[src/rtl/bnn_exec_unit.sv]
// Multi-cycle XNOR-popcount execute unit for the custom BNN opcode.
// Optional feature macro: BNN_SIGNED_DOT_EN (signed +/-1 dot product result).
module bnn_exec_unit #(
    parameter int XLEN  = 32,
    parameter int CHUNK = 8,
    parameter int CNT_W = 6
) (
    input  logic             clk,
    input  logic             reset,
    input  logic             start_E,
    input  logic             en_threshold_E,
    input  logic             ms_WE_E,
    input  logic             at_WE_E,
    input  logic [XLEN-1:0]  srcA_E,
    input  logic [XLEN-1:0]  srcB_E,
    input  logic [XLEN-1:0]  imm_E,
    output logic             busy_E,
    output logic             result_valid_E,
    output logic [XLEN-1:0]  result_E,
    output logic [CNT_W-1:0] ms_q,
    output logic [CNT_W-1:0] at_q
);

    typedef enum logic [1:0] {IDLE, RUN, DONE} state_t;

    state_t            state;
    logic [XLEN-1:0]   xv;
    logic [XLEN-1:0]   mask;
    logic [CNT_W-1:0]  acc;
    logic [CNT_W-1:0]  idx;
    logic [CNT_W-1:0]  k_s;
    logic [CNT_W-1:0]  k_new;
    logic [CNT_W-1:0]  pc;
    logic [CNT_W-1:0]  acc_next;
    logic [CNT_W-1:0]  fin_cnt;
    logic [CNT_W-1:0]  ms_wr;
    logic [CHUNK-1:0]  chunk;
    logic              thr_s;
    logic              fin_thr;
    logic              ge;
    logic              in_run;
    logic [XLEN-1:0]   fin_res;

    assign in_run = (state == RUN);
    assign busy_E = (start_E & ~in_run) | in_run;

    // MS=XLEN would overflow the shift, so it gets an explicit all-ones mask
    assign mask = (ms_q >= CNT_W'(XLEN)) ? '1
                : ((XLEN'(1) << ms_q) - XLEN'(1));
    assign k_new = CNT_W'((int'(ms_q) + CHUNK - 1) / CHUNK);
    assign ms_wr = (imm_E > XLEN'(XLEN)) ? CNT_W'(XLEN)
                 : imm_E[CNT_W-1:0];

    assign chunk = xv[int'(idx)*CHUNK +: CHUNK];

    always_comb begin
        pc = '0;
        for (int i = 0; i < CHUNK; i++) begin
            pc = pc + CNT_W'(chunk[i]);
        end
    end

    assign acc_next = acc + pc;
    assign fin_cnt  = in_run ? acc_next : '0;
    assign fin_thr  = in_run ? thr_s : en_threshold_E;
    assign ge       = (fin_cnt >= at_q);

`ifdef BNN_SIGNED_DOT_EN
    logic [CNT_W-1:0] ms_s;
    logic [CNT_W-1:0] fin_ms;
    logic [CNT_W+1:0] dot;

    assign fin_ms = in_run ? ms_s : ms_q;
    assign dot    = {1'b0, fin_cnt, 1'b0} - {2'b00, fin_ms};

    always_comb begin
        fin_res = '0;
        if (fin_thr) begin
            fin_res = {{(XLEN-1){1'b0}}, ge};
        end else begin
            fin_res = {{(XLEN-CNT_W-2){dot[CNT_W+1]}}, dot};
        end
    end

    always_ff @(posedge clk) begin
        if (reset) begin
            ms_s <= '0;
        end else if (start_E && !in_run) begin
            ms_s <= ms_q;
        end
    end
`else
    always_comb begin
        fin_res = '0;
        if (fin_thr) begin
            fin_res = {{(XLEN-1){1'b0}}, ge};
        end else begin
            fin_res = {{(XLEN-CNT_W){1'b0}}, fin_cnt};
        end
    end
`endif

    always_ff @(posedge clk) begin
        if (reset) begin
            state          <= IDLE;
            result_valid_E <= 1'b0;
            result_E       <= '0;
            ms_q           <= CNT_W'(XLEN);
            at_q           <= '0;
            acc            <= '0;
            idx            <= '0;
            k_s            <= '0;
            xv             <= '0;
            thr_s          <= 1'b0;
        end else begin
            if (ms_WE_E) ms_q <= ms_wr;
            if (at_WE_E) at_q <= imm_E[CNT_W-1:0];
            result_valid_E <= 1'b0;
            unique case (state)
                IDLE, DONE: begin
                    if (start_E) begin
                        xv    <= ~(srcA_E ^ srcB_E) & mask;
                        thr_s <= en_threshold_E;
                        k_s   <= k_new;
                        idx   <= '0;
                        acc   <= '0;
                        if (k_new == '0) begin
                            state          <= DONE;
                            result_E       <= fin_res;
                            result_valid_E <= 1'b1;
                        end else begin
                            state <= RUN;
                        end
                    end else begin
                        state <= IDLE;
                    end
                end
                RUN: begin
                    acc <= acc_next;
                    idx <= idx + 1'b1;
                    if (idx == k_s - 1'b1) begin
                        state          <= DONE;
                        result_E       <= fin_res;
                        result_valid_E <= 1'b1;
                    end
                end
                default: state <= IDLE;
            endcase
        end
    end

endmodule

[config.mk]
export PLATFORM = ihp-sg13g2
export DESIGN_NAME = bnn_exec_unit
export DESIGN_NICKNAME = d
export VERILOG_FILES = /design/src/rtl/bnn_exec_unit.sv
export SDC_FILE = /design/constraint.sdc
export NUM_CORES = 1
export LEC_CHECK = 0
export BUFFER_PORTS_ARGS = -buffer_cell sg13g2_buf_2
export CORE_ASPECT_RATIO = 0.7
export CORE_MARGIN = 25
export CORE_UTILIZATION = 54
export DETAILED_ROUTE_END_ITERATION = 12
export PLACE_DENSITY = 0.82
export REMOVE_ABC_BUFFERS = 1
export SYNTH_ARGS = -nofsm -noshare
export SYNTH_HDL_FRONTEND = slang
export SYNTH_SLANG_ARGS = --single-unit
[constraint.sdc]
create_clock -name clk -period 3.2 [get_ports clk]
set_input_delay 0.32 -clock clk [delete_from_list [all_inputs] [get_ports clk]]
set_output_delay 0.32 -clock clk [all_outputs]
set_load 0.03 [all_outputs]
==> results.json, run 1 <==
{
  "core_box_area_um2": 15240,
  "post_synth.cell_area_avg_um2": 14.65,
  "crit_arrival_ns": 2.87,
  "rsz_0062_raised_after_global_routing": "no",
  "die_x_um": 199.8,
  "drt_pass1_iterations": 4,
  "area.growth.synth_to_final_pct": 27.36,
  "crit_path_start": "idx[0]$_SDFFE_PP0P_",
  "globalplace.congestion": 0.6011,
  "pins_over_their_fanout_limit": 1,
  "clkTransAtPathRegs_ns": 0.03,
  "synth.cell_area_um2": 8482,
  "report.final.slew_viol_count": 0,
  "route.detailed.vias_per_inst": 5.772,
  "route.detailed.drc": 0,
  "place_hpwl_mm": 17.63,
  "post-route-period-util": 0.8441,
  "initial_utilization": 0.5567,
  "die_y_um": 154.9,
  "maxSlewHeadroom": 0.8750,
  "worst_path_dominant_cell_family": "simple AND/OR/NAND/NOR gates",
  "share_clk_of_total_power": 0.397,
  "number_of_placement_rows": 27,
  "cp_cell_sequence": "buf_2 > mux4_1 > xnor2_1 > xnor2_1 > xor2_1 > o21ai_1 > a221oi_1 > nor3_1 > nor3_2 > and2_1 > o21ai_1 > or2_1 > a221oi_1 > nor3_2",
  "power.switching_uw": 553.6,
  "grt_use_total": 0.09237,
  "final_core_util": 0.7091,
  "first_global_vias": 4664,
  "crit_path_start_kind": "flop",
  "syn-instance-count": 579,
  "drt-total-wl_mm": 21.53,
  "synth_comb_area_leader": "simple AND/OR/NAND/NOR gates",
  "antenna_cells_inserted": 0,
  "post-layout-total-power_uw": 2703,
  "synth-compound-area-share": 0.1558,
  "worstSetupEndpointType": "flop",
  "crit_path_top_delay_cell": "sg13g2_mux4_1",
  "postCtsHoldBufs": 0,
  "max_cap_viol_count": 0,
  "post_synth_mux_area_share": 0.05113,
  "crit-reg2reg-launch": "idx[0]$_SDFFE_PP0P_",
  "worst-endpoint-required_ns": 3.37,
  "grt_max_degree": 17,
  "min-delay-path-class": "in -> reg",
  "worst-slew-pin-transition_ns": 0.3134,
  "leakagePower_uw": 0.3478,
  "pre_cts_ws_ns": 0.5435,
  "setup.worst_path.class": "reg -> reg",
  "cts_tree": "built",
  "final_layout_size_suffix_gt1_frac": 0.1803,
  "seq_power_share": 0.467,
  "final.setup.tns_ns": 0,
  "remaining_overflow_grt": 0,
  "layout_setup_ws_ns": 0.4990,
  "final-seq-area_um2": 3429,
  "io-pin-count": 148,
  "max_stage_delay_ns": 0.31,
  "path_max_fanout": 8,
  "finalHoldViolCount": 0,
  "synth.ff_latch_count": 70,
  "power_dens_cells_nw_per_um2": 250.2,
  "number_of_antenna_violations_at_the_first_check_in_global_routing": 0,
  "power.combinational.fraction": 0.136,
  "cts.repair_timing.setup_buffer_count": 0,
  "ys_types": 35,
  "hp-start": "reset",
  "synth_warnings": 1,
  "synth-simple-area-share": 0.2225,
  "cts.htree.levels": 4,
  "synth_xor_area_frac": 0.09242,
  "cts_buffer_depth": 2,
  "fin_worst_skew_ns": 0.01449,
  "fill_cells": 703,
  "num_tapcells": 0,
  "wl_per_cell_um": 27.15,
  "multi_input_area_um2": 4427,
  "vdd_ir_drop_max_uv": 5364,
  "cts_resized": 0,
  "die_area_um2": 30940,
  "status": "complete, but fails checks",
  "first_pass_grt_wire_length_mm": 32.34,
  "post_route_minimum_period_ns": 2.701,
  "p_int_uw": 2149,
  "setup_viol": 0,
  "final_net_count": 887,
  "clkLatencyLatePin_ns": 0.30,
  "cts_root_buffer": "sg13g2_buf_8",
  "via_count": 4577,
  "sequential_element_share_of_the_synthesized_area": 0.4043,
  "max_freq_mhz": 370.2,
  "numCtsBuffers": 17,
  "violations": "fanout limit",
  "drtIter0Drc": 322,
  "buffer_ports.inserted": 121,
  "synth_flop_cell": "sg13g2_dfrbpq_1",
  "numClockSinks": 70,
  "critical_path.n_buffers_inverters": 1,
  "postRouteAntennaNets": 0,
  "sw_frac_of_total": 0.2048
}
-- stage by stage --
step                hold slack, ns  std cells  area, µm²
global placement            0.2910        766       9999
finish                      0.1935        793      10800
detailed placement          0.2929        766       9999
global route                0.1868        793      10800
CTS                         0.1822        793      10800
floorplan                   0.2661        608       8631
-- layout by cell type (no fill, tap or decap), types with 30 or more instances in the layout --
master,synthesis,final
sg13g2_o21ai_1,30,30
sg13g2_nand2_1,47,47
sg13g2_buf_2,0,122
sg13g2_tiehi,1,70
sg13g2_nor2_1,87,87
sg13g2_dfrbpq_1,70,70
sg13g2_buf_1,62,36
sg13g2_xor2_1,30,30
sg13g2_a21oi_1,61,61
-- final cells by class --
cell class | instances | share of cell area
multi-input combinational | 428 | 0.4098
inverter | 14 | 0.007222
timing repair buffer | 158 | 0.1266
sequential | 70 | 0.3174
clock inverter | 10 | 0.005039
clock buffer | 17 | 0.06937
tie | 96 | 0.06449
-- flip-flops by register name, indices dropped and copies added, names as in the netlist, 2 cells and up --
signal / count
idx: 6
acc: 6
xv: 32
state: 2
k_s: 4
ms_q: 6
result_E: 6
at_q: 6
-- worst paths after layout --
path / depth (start not counted) / end / slack [ns]
worst max-delay path: 14 / result_E[0]$_SDFFE_PP0P_ / 0.50
worst min-delay path: 2 / at_q[4]$_SDFFE_PP0P_ / 0.19
worst max register to register: 14 / result_E[0]$_SDFFE_PP0P_ / 0.50
worst min register to register: 2 / xv[14]$_SDFFE_PP0P_ / 0.30
-- kinds of logic (layout without fill, tap and decap cells) --
group / after synthesis / in the layout
simple gates: 228 / 228
compound gates: 132 / 132
buf+inv: 79 / 199
flops: 70 / 70
xor+xnor: 54 / 54
mux: 14 / 14
other cells: 2 / 96
-- worst reg2reg max path, delay by kind of cell, from the launching register on --
kind,cells,stage delay (ns)
flops,1,0.23
simple gates,5,0.68
xor+xnor,3,0.48
mux,1,0.31
compound gates,4,0.64
buf+inv,1,0.23
-- power groups by stage --
stage / combinational, µW / clock, µW / sequential [µW]
after floorplan: 232 / 0 / 1270
after global routing: 402 / 1120 / 1260
after global placement: 341 / 0 / 1270
after detailed placement: 356 / 0 / 1270
final: 368 / 1070 / 1260
after CTS: 360 / 1080 / 1260
-- cell usage after synthesis (all sizes together) (5+ instances only) --
master	number	share of area
a21oi	61	0.065
a221oi	12	0.021
a22oi	26	0.033
and2	9	0.0096
buf	65	0.063
dfrbpq	70	0.40
inv	14	0.0092
mux2	5	0.011
mux4	9	0.040
nand2	47	0.040
nand2b	17	0.018
nand3	10	0.011
nor2	87	0.074
nor2b	9	0.0096
nor3	22	0.025
nor4	9	0.012
o21ai	30	0.032
or2	10	0.011
xnor2	24	0.041
xor2	30	0.051
-- layer usage --
| metal | GRT usage | routed length (µm) | vias up |
|---|---|---|---|
| Metal1 | - | - | 2348 |
| Metal5 | 0 | 38 | - |
| Metal4 | 0.002303 | 737 | 8 |
| Metal2 | 0.2201 | 11060 | 2061 |
| Metal3 | 0.1541 | 9698 | 160 |
(Power assumes the default switching activity.)
==> run 2, diff against run 1 <==
==> constraint.sdc (replaced) <==
create_clock -name clk -period 2.5 [get_ports clk]
set_input_delay 0.25 -clock clk [delete_from_list [all_inputs] [get_ports clk]]
set_output_delay 0.25 -clock clk [all_outputs]
set_load 0.03 [all_outputs]
==> run 2 against run 1 <==
Compared with the run above: utilization grew 1.5 points; sequential share of layout area is 0.63 points lower; non-clock buffer count grew 21; the flow still finishes with violations (fanout limit); sequential power up 28%; final cell count grew 2.6%; fmax is 12% higher; critical endpoint unchanged; combinational power is 38% higher.
==> results.json, run 2 (same netlist as run 1, synthesis figures left out) <==
{
  "fin_worst_skew_ns": 0.005226,
  "route.detailed.vias_per_inst": 5.814,
  "io-pin-count": 148,
  "die_y_um": 154.9,
  "post-route-period-util": 0.9670,
  "worst-slew-pin-transition_ns": 0.5260,
  "via_count": 4733,
  "cts_tree": "built",
  "finalHoldViolCount": 0,
  "crit_arrival_ns": 2.59,
  "numClockSinks": 70,
  "report.final.slew_viol_count": 0,
  "worstSetupEndpointType": "flop",
  "min-delay-path-class": "in -> reg",
  "number_of_antenna_violations_at_the_first_check_in_global_routing": 0,
  "globalplace.congestion": 0.6088,
  "violations": "fanout limit",
  "hp-start": "reset",
  "first_global_vias": 4729,
  "pre_cts_ws_ns": -0.05984,
  "status": "complete, but fails checks",
  "crit_path_start_kind": "flop",
  "leakagePower_uw": 0.3413,
  "place_hpwl_mm": 17.83,
  "drt-total-wl_mm": 22.23,
  "grt_max_degree": 17,
  "drtIter0Drc": 392,
  "crit_path_start": "xv[10]$_SDFFE_PP0P_",
  "core_box_area_um2": 15240,
  "remaining_overflow_grt": 0,
  "cts.htree.levels": 4,
  "max_reg_flops": 32,
  "layout_commonest_cell": "sg13g2_buf_2",
  "die_area_um2": 30940,
  "pins_over_their_fanout_limit": 1,
  "drt_pass1_iterations": 5,
  "worst-endpoint-required_ns": 2.67,
  "power_dens_cells_nw_per_um2": 317.2,
  "detail_route.wirelength.metal2_mm": 10.98,
  "cts_root_buffer": "sg13g2_buf_8",
  "antenna_cells_inserted": 0,
  "num_tapcells": 0,
  "grt_use_total": 0.09512,
  "max_freq_mhz": 413.7,
  "wl_per_cell_um": 27.30,
  "max_cap_viol_count": 0,
  "final_layout_size_suffix_gt1_frac": 0.1892,
  "post_route_minimum_period_ns": 2.417,
  "postRouteAntennaNets": 0,
  "setup.worst_path.class": "reg -> reg",
  "clkLatencyLatePin_ns": 0.30,
  "layout_setup_ws_ns": 0.08258,
  "routed-wl-metal3_mm": 10.02,
  "first_pass_grt_wire_length_mm": 32.98,
  "path_max_fanout": 7,
  "vdd_ir_drop_max_uv": 6702,
  "rr_worst_depth": 14,
  "reg2reg_to": "result_E[0]$_SDFFE_PP0P_",
  "whs_ns": 0.1311,
  "initial_utilization": 0.5567,
  "die_x_um": 199.8,
  "route.detailed.drc": 0,
  "setup_viol": 0,
  "buffer_ports.inserted": 121,
  "postCtsHoldBufs": 0,
  "maxSlewHeadroom": 0.7902,
  "final_net_count": 908,
  "highest_layer": "Metal5",
  "crit-reg2reg-launch": "xv[10]$_SDFFE_PP0P_",
  "setup.reg_to_reg.worst_slack_ns": 0.08,
  "largest-register": "xv",
  "leading_cell_types_in_the_layout_fill_and_taps_excluded": "sg13g2_buf_2, sg13g2_nor2_1, sg13g2_tiehi, sg13g2_dfrbpq_1, sg13g2_a21oi_1",
  "cts_buffer_depth": 2,
  "number_of_placement_rows": 27,
  "detailroute.wirelength.metal4_mm": 1.165,
  "numCtsBuffers": 17,
  "clkTransAtPathRegs_ns": 0.03,
  "crit_path_end": "result_E[0]$_SDFFE_PP0P_",
  "area.growth.synth_to_final_pct": 30.05
}
run 2: critical path, stage by stage, from the launching register on:
cell and delay [ns]:
sg13g2_dfrbpq_1 0.21, sg13g2_xor2_1 0.12, sg13g2_mux4_1 0.24, sg13g2_xnor2_1 0.11
sg13g2_buf_2 0.12, sg13g2_a21o_2 0.17, sg13g2_a221oi_1 0.20, sg13g2_nand2_1 0.12
sg13g2_xor2_1 0.21, sg13g2_mux2_1 0.22, sg13g2_a221oi_1 0.15, sg13g2_a221oi_1 0.11
sg13g2_o21ai_1 0.11, sg13g2_a221oi_1 0.12, sg13g2_nor3_2 0.10
run 2: worst min-delay path by stage:
| stage | cells after the start | end |
|---|---|---|
| after floorplan | 2 | xv[3]$_SDFFE_PP0P_ |
| after global placement | 2 | xv[3]$_SDFFE_PP0P_ |
| after detailed placement | 2 | result_E[4]$_SDFFE_PP0P_ |
| after CTS | 2 | result_E[5]$_SDFFE_PP0P_ |
| after global routing | 2 | result_E[5]$_SDFFE_PP0P_ |
| final | 2 | result_E[5]$_SDFFE_PP0P_ |
run 2: area by class of cell:
class	instances	area (µm²)
Clock buffer	17	749.3
Multi-Input combinational cell	428	4449
Timing Repair Buffer	179	1571
Inverter	14	78.02
Clock inverter	10	54.43
Fill cell	678	4204
Sequential cell	70	3433
Tie cell	96	696.7
run 2: what timing repair did:
action                                  CTS  global route
endpoints found under the setup margin    1             2
pin swaps                                 5            12
gates resized for setup                   2             7
cloned                                    0             0
setup buffers                             5            14
run 2: routing by layer:
metal,track usage,vias to the layer above
Metal2,0.2297,2111
Metal1,-,2390
Metal3,0.1562,225
Metal5,0,-
Metal4,0.002447,7
run 2: per-stage QoR:
stage | TNS [ns] | cells | util | power, µW | area (µm²)
after floorplan | 0 | 608 | - | 1919 | 8631
after global placement | 0 | 768 | 0.6587 | 2065 | 10040
after detailed placement | -0.05984 | 768 | 0.6587 | 2086 | 10040
after CTS | 0 | 800 | 0.7147 | 3471 | 10890
after global routing | -0.08016 | 814 | 0.7241 | 3607 | 11030
final | 0 | 814 | 0.7241 | 3499 | 11030
run 2: power breakdown:
group / switching, µW / internal (µW)
clock: 409 / 968
combinational: 287 / 220
sequential: 33.1 / 1580
==> run 3, diff against run 2 <==
--- a/config.mk
+++ b/config.mk
@@ -10,6 +10,7 @@
 export CORE_MARGIN = 25
 export CORE_UTILIZATION = 54
 export DETAILED_ROUTE_END_ITERATION = 12
+export GPL_TIMING_DRIVEN = 0
 export PLACE_DENSITY = 0.82
 export REMOVE_ABC_BUFFERS = 1
 export SYNTH_ARGS = -nofsm -noshare
==> run 3 against run 2 <==
Compared with the run above: the run still ends with fanout limit unresolved; via count increased by 1.1%; setup slack got worse by 0.014 ns; fmax decreased by 0.58%; first-iteration DRC count increased by 17%; critical endpoint unchanged; largest power group unchanged.
==> results.json, run 3 (same netlist as run 1, synthesis figures left out) <==
{
  "status": "complete, but fails checks",
  "violations": "fanout limit",
  "postCtsHoldBufs": 0,
  "finalInstanceArea_um2": 11170,
  "worstSetupEndpointType": "flop",
  "number_of_placement_rows": 27,
  "largest-register": "xv",
  "crit_arrival_ns": 2.59,
  "buffer_ports.inserted": 121,
  "routed-wl-metal3_mm": 10.06,
  "pre_cts_ws_ns": -0.5991,
  "fill_cells": 663,
  "wl_per_cell_um": 27.42,
  "finalHoldViolCount": 0,
  "cts_root_buffer": "sg13g2_buf_8",
  "io-pin-count": 148,
  "die_y_um": 154.9,
  "post-route-period-util": 0.9726,
  "drt_pass1_iterations": 7,
  "report.final.slew_viol_count": 0,
  "power_dens_cells_nw_per_um2": 315.5,
  "pins_over_their_fanout_limit": 1,
  "route.detailed.vias_per_inst": 5.780,
  "numClockSinks": 70,
  "numCtsBuffers": 17,
  "detailed_place.area_um2": 10030,
  "min-delay-path-class": "in -> reg",
  "detailroute.wirelength.metal4_mm": 1.029,
  "grt_use_total": 0.09693,
  "worst_hold_path.num_cells": 3,
  "initial_utilization": 0.5567,
  "worst-endpoint-required_ns": 2.66,
  "core_box_area_um2": 15240,
  "cts_buffer_depth": 2,
  "first_global_vias": 4689,
  "rr_worst_depth": 15,
  "number_of_antenna_violations_at_the_first_check_in_global_routing": 0,
  "area.growth.synth_to_final_pct": 31.70,
  "layout_commonest_cell": "sg13g2_buf_2",
  "detail_route.wirelength.metal2_mm": 11.62,
  "placed_cell_count": 771,
  "worst-slew-pin-transition_ns": 0.3068,
  "clkLatencyLatePin_ns": 0.30,
  "place_hpwl_mm": 17.50,
  "globalplace.congestion": 0.6068,
  "setup_viol": 0,
  "non_filler_cells_in_the_finished_layout": 828,
  "die_x_um": 199.8,
  "post_route_minimum_period_ns": 2.431,
  "drtIter0Drc": 458,
  "crit_path_start_kind": "flop",
  "setup.worst_path.class": "reg -> reg",
  "final_layout_size_suffix_gt1_frac": 0.1993,
  "fin_worst_skew_ns": 0.01242,
  "whs_ns": 0.1406,
  "max_reg_flops": 32,
  "vdd_ir_drop_max_uv": 10470,
  "leakagePower_uw": 0.3352,
  "antenna_cells_inserted": 0,
  "drt-total-wl_mm": 22.71,
  "maxSlewHeadroom": 0.8777,
  "remaining_overflow_grt": 0,
  "final_net_count": 922,
  "via_count": 4786,
  "die_area_um2": 30940,
  "route.detailed.drc": 0,
  "first_pass_grt_wire_length_mm": 33.73,
  "rsz_0062_raised_after_global_routing": "yes",
  "grt_max_degree": 17,
  "num_tapcells": 0,
  "leading_cell_types_in_the_layout_fill_and_taps_excluded": "sg13g2_buf_2, sg13g2_nor2_1, sg13g2_tiehi, sg13g2_dfrbpq_1, sg13g2_buf_1",
  "max_freq_mhz": 411.3,
  "cts_tree": "built",
  "cts.htree.levels": 4,
  "path_max_fanout": 7,
  "clkTransAtPathRegs_ns": 0.03,
  "layout_setup_ws_ns": 0.06854,
  "max_cap_viol_count": 0,
  "postRouteAntennaNets": 0
}
[run 3: cell count changes in the layout (fill, tap and decap cells not counted), moves of 2 or more]
cell,change
sg13g2_buf_1,+11
sg13g2_dfrbpq_1,-3
sg13g2_dfrbpq_2,+3
sg13g2_a21oi_1,-2
sg13g2_a21oi_2,+2
sg13g2_buf_2,+2
[run 3: layout make-up]
cell class	count	area (µm²)	share of cell area
timing repair buffer	193	1684	0.1507
clock buffer	17	749.3	0.06708
tie	96	696.7	0.06237
inverter	14	78.02	0.006984
clock inverter	10	54.43	0.004872
sequential	70	3438	0.3078
multi-input combinational	428	4471	0.4002
[run 3: per-stage QoR]
step                      power, µW    util  TNS, ns
final                          3524  0.7332        0
after global routing           3637  0.7332  -0.1232
after CTS                      3493  0.7224        0
after detailed placement       2076  0.6586   -2.648
after global placement         2048  0.6386   -1.166
after floorplan                1919       -        0
[run 3: what timing repair did]
item | CTS | global route
resized for setup | 8 | 14
setup endpoints to repair | 11 | 5
pin swaps | 4 | 20
setup buffers | 17 | 16
[run 3: metal layers]
| layer | share of wire | track usage |
|---|---|---|
| Metal3 | 0.44 | 0.1545 |
| Metal5 | 0 | 0 |
| Metal2 | 0.51 | 0.2402 |
| Metal4 | 0.045 | 0.002303 |
[run 3: power breakdown]
| group | switching (µW) | internal [µW] | total, µW |
|---|---|---|---|
| combinational | 298 | 245 | 543 |
| sequential | 31.1 | 1580 | 1610 |
| clock | 400 | 968 | 1370 |
[run 3: final timing paths]
kind,endpoint,start,slack (ns)
setup reg to reg,result_E[0]$_SDFFE_PP0P_,idx[0]$_SDFFE_PP0P_,0.07
hold / removal,thr_s$_SDFFE_PP0P_,en_threshold_E,0.14
setup / recovery,result_E[0]$_SDFFE_PP0P_,idx[0]$_SDFFE_PP0P_,0.07
hold reg to reg,result_E[3]$_SDFFE_PP0P_,result_E[3]$_SDFFE_PP0P_,0.30
[run 3: critical path: stages (launching register included)]
cell	delay (ns)
sg13g2_dfrbpq_2	0.20
sg13g2_buf_8	0.10
sg13g2_mux4_1	0.30
sg13g2_xnor2_1	0.18
sg13g2_buf_1	0.12
sg13g2_xor2_1	0.16
sg13g2_a21oi_2	0.12
sg13g2_nor2_1	0.11
sg13g2_xor2_1	0.15
sg13g2_buf_2	0.11
sg13g2_mux2_1	0.17
sg13g2_a221oi_1	0.15
sg13g2_a221oi_1	0.12
sg13g2_o21ai_1	0.12
sg13g2_a221oi_1	0.11
sg13g2_nor3_2	0.08
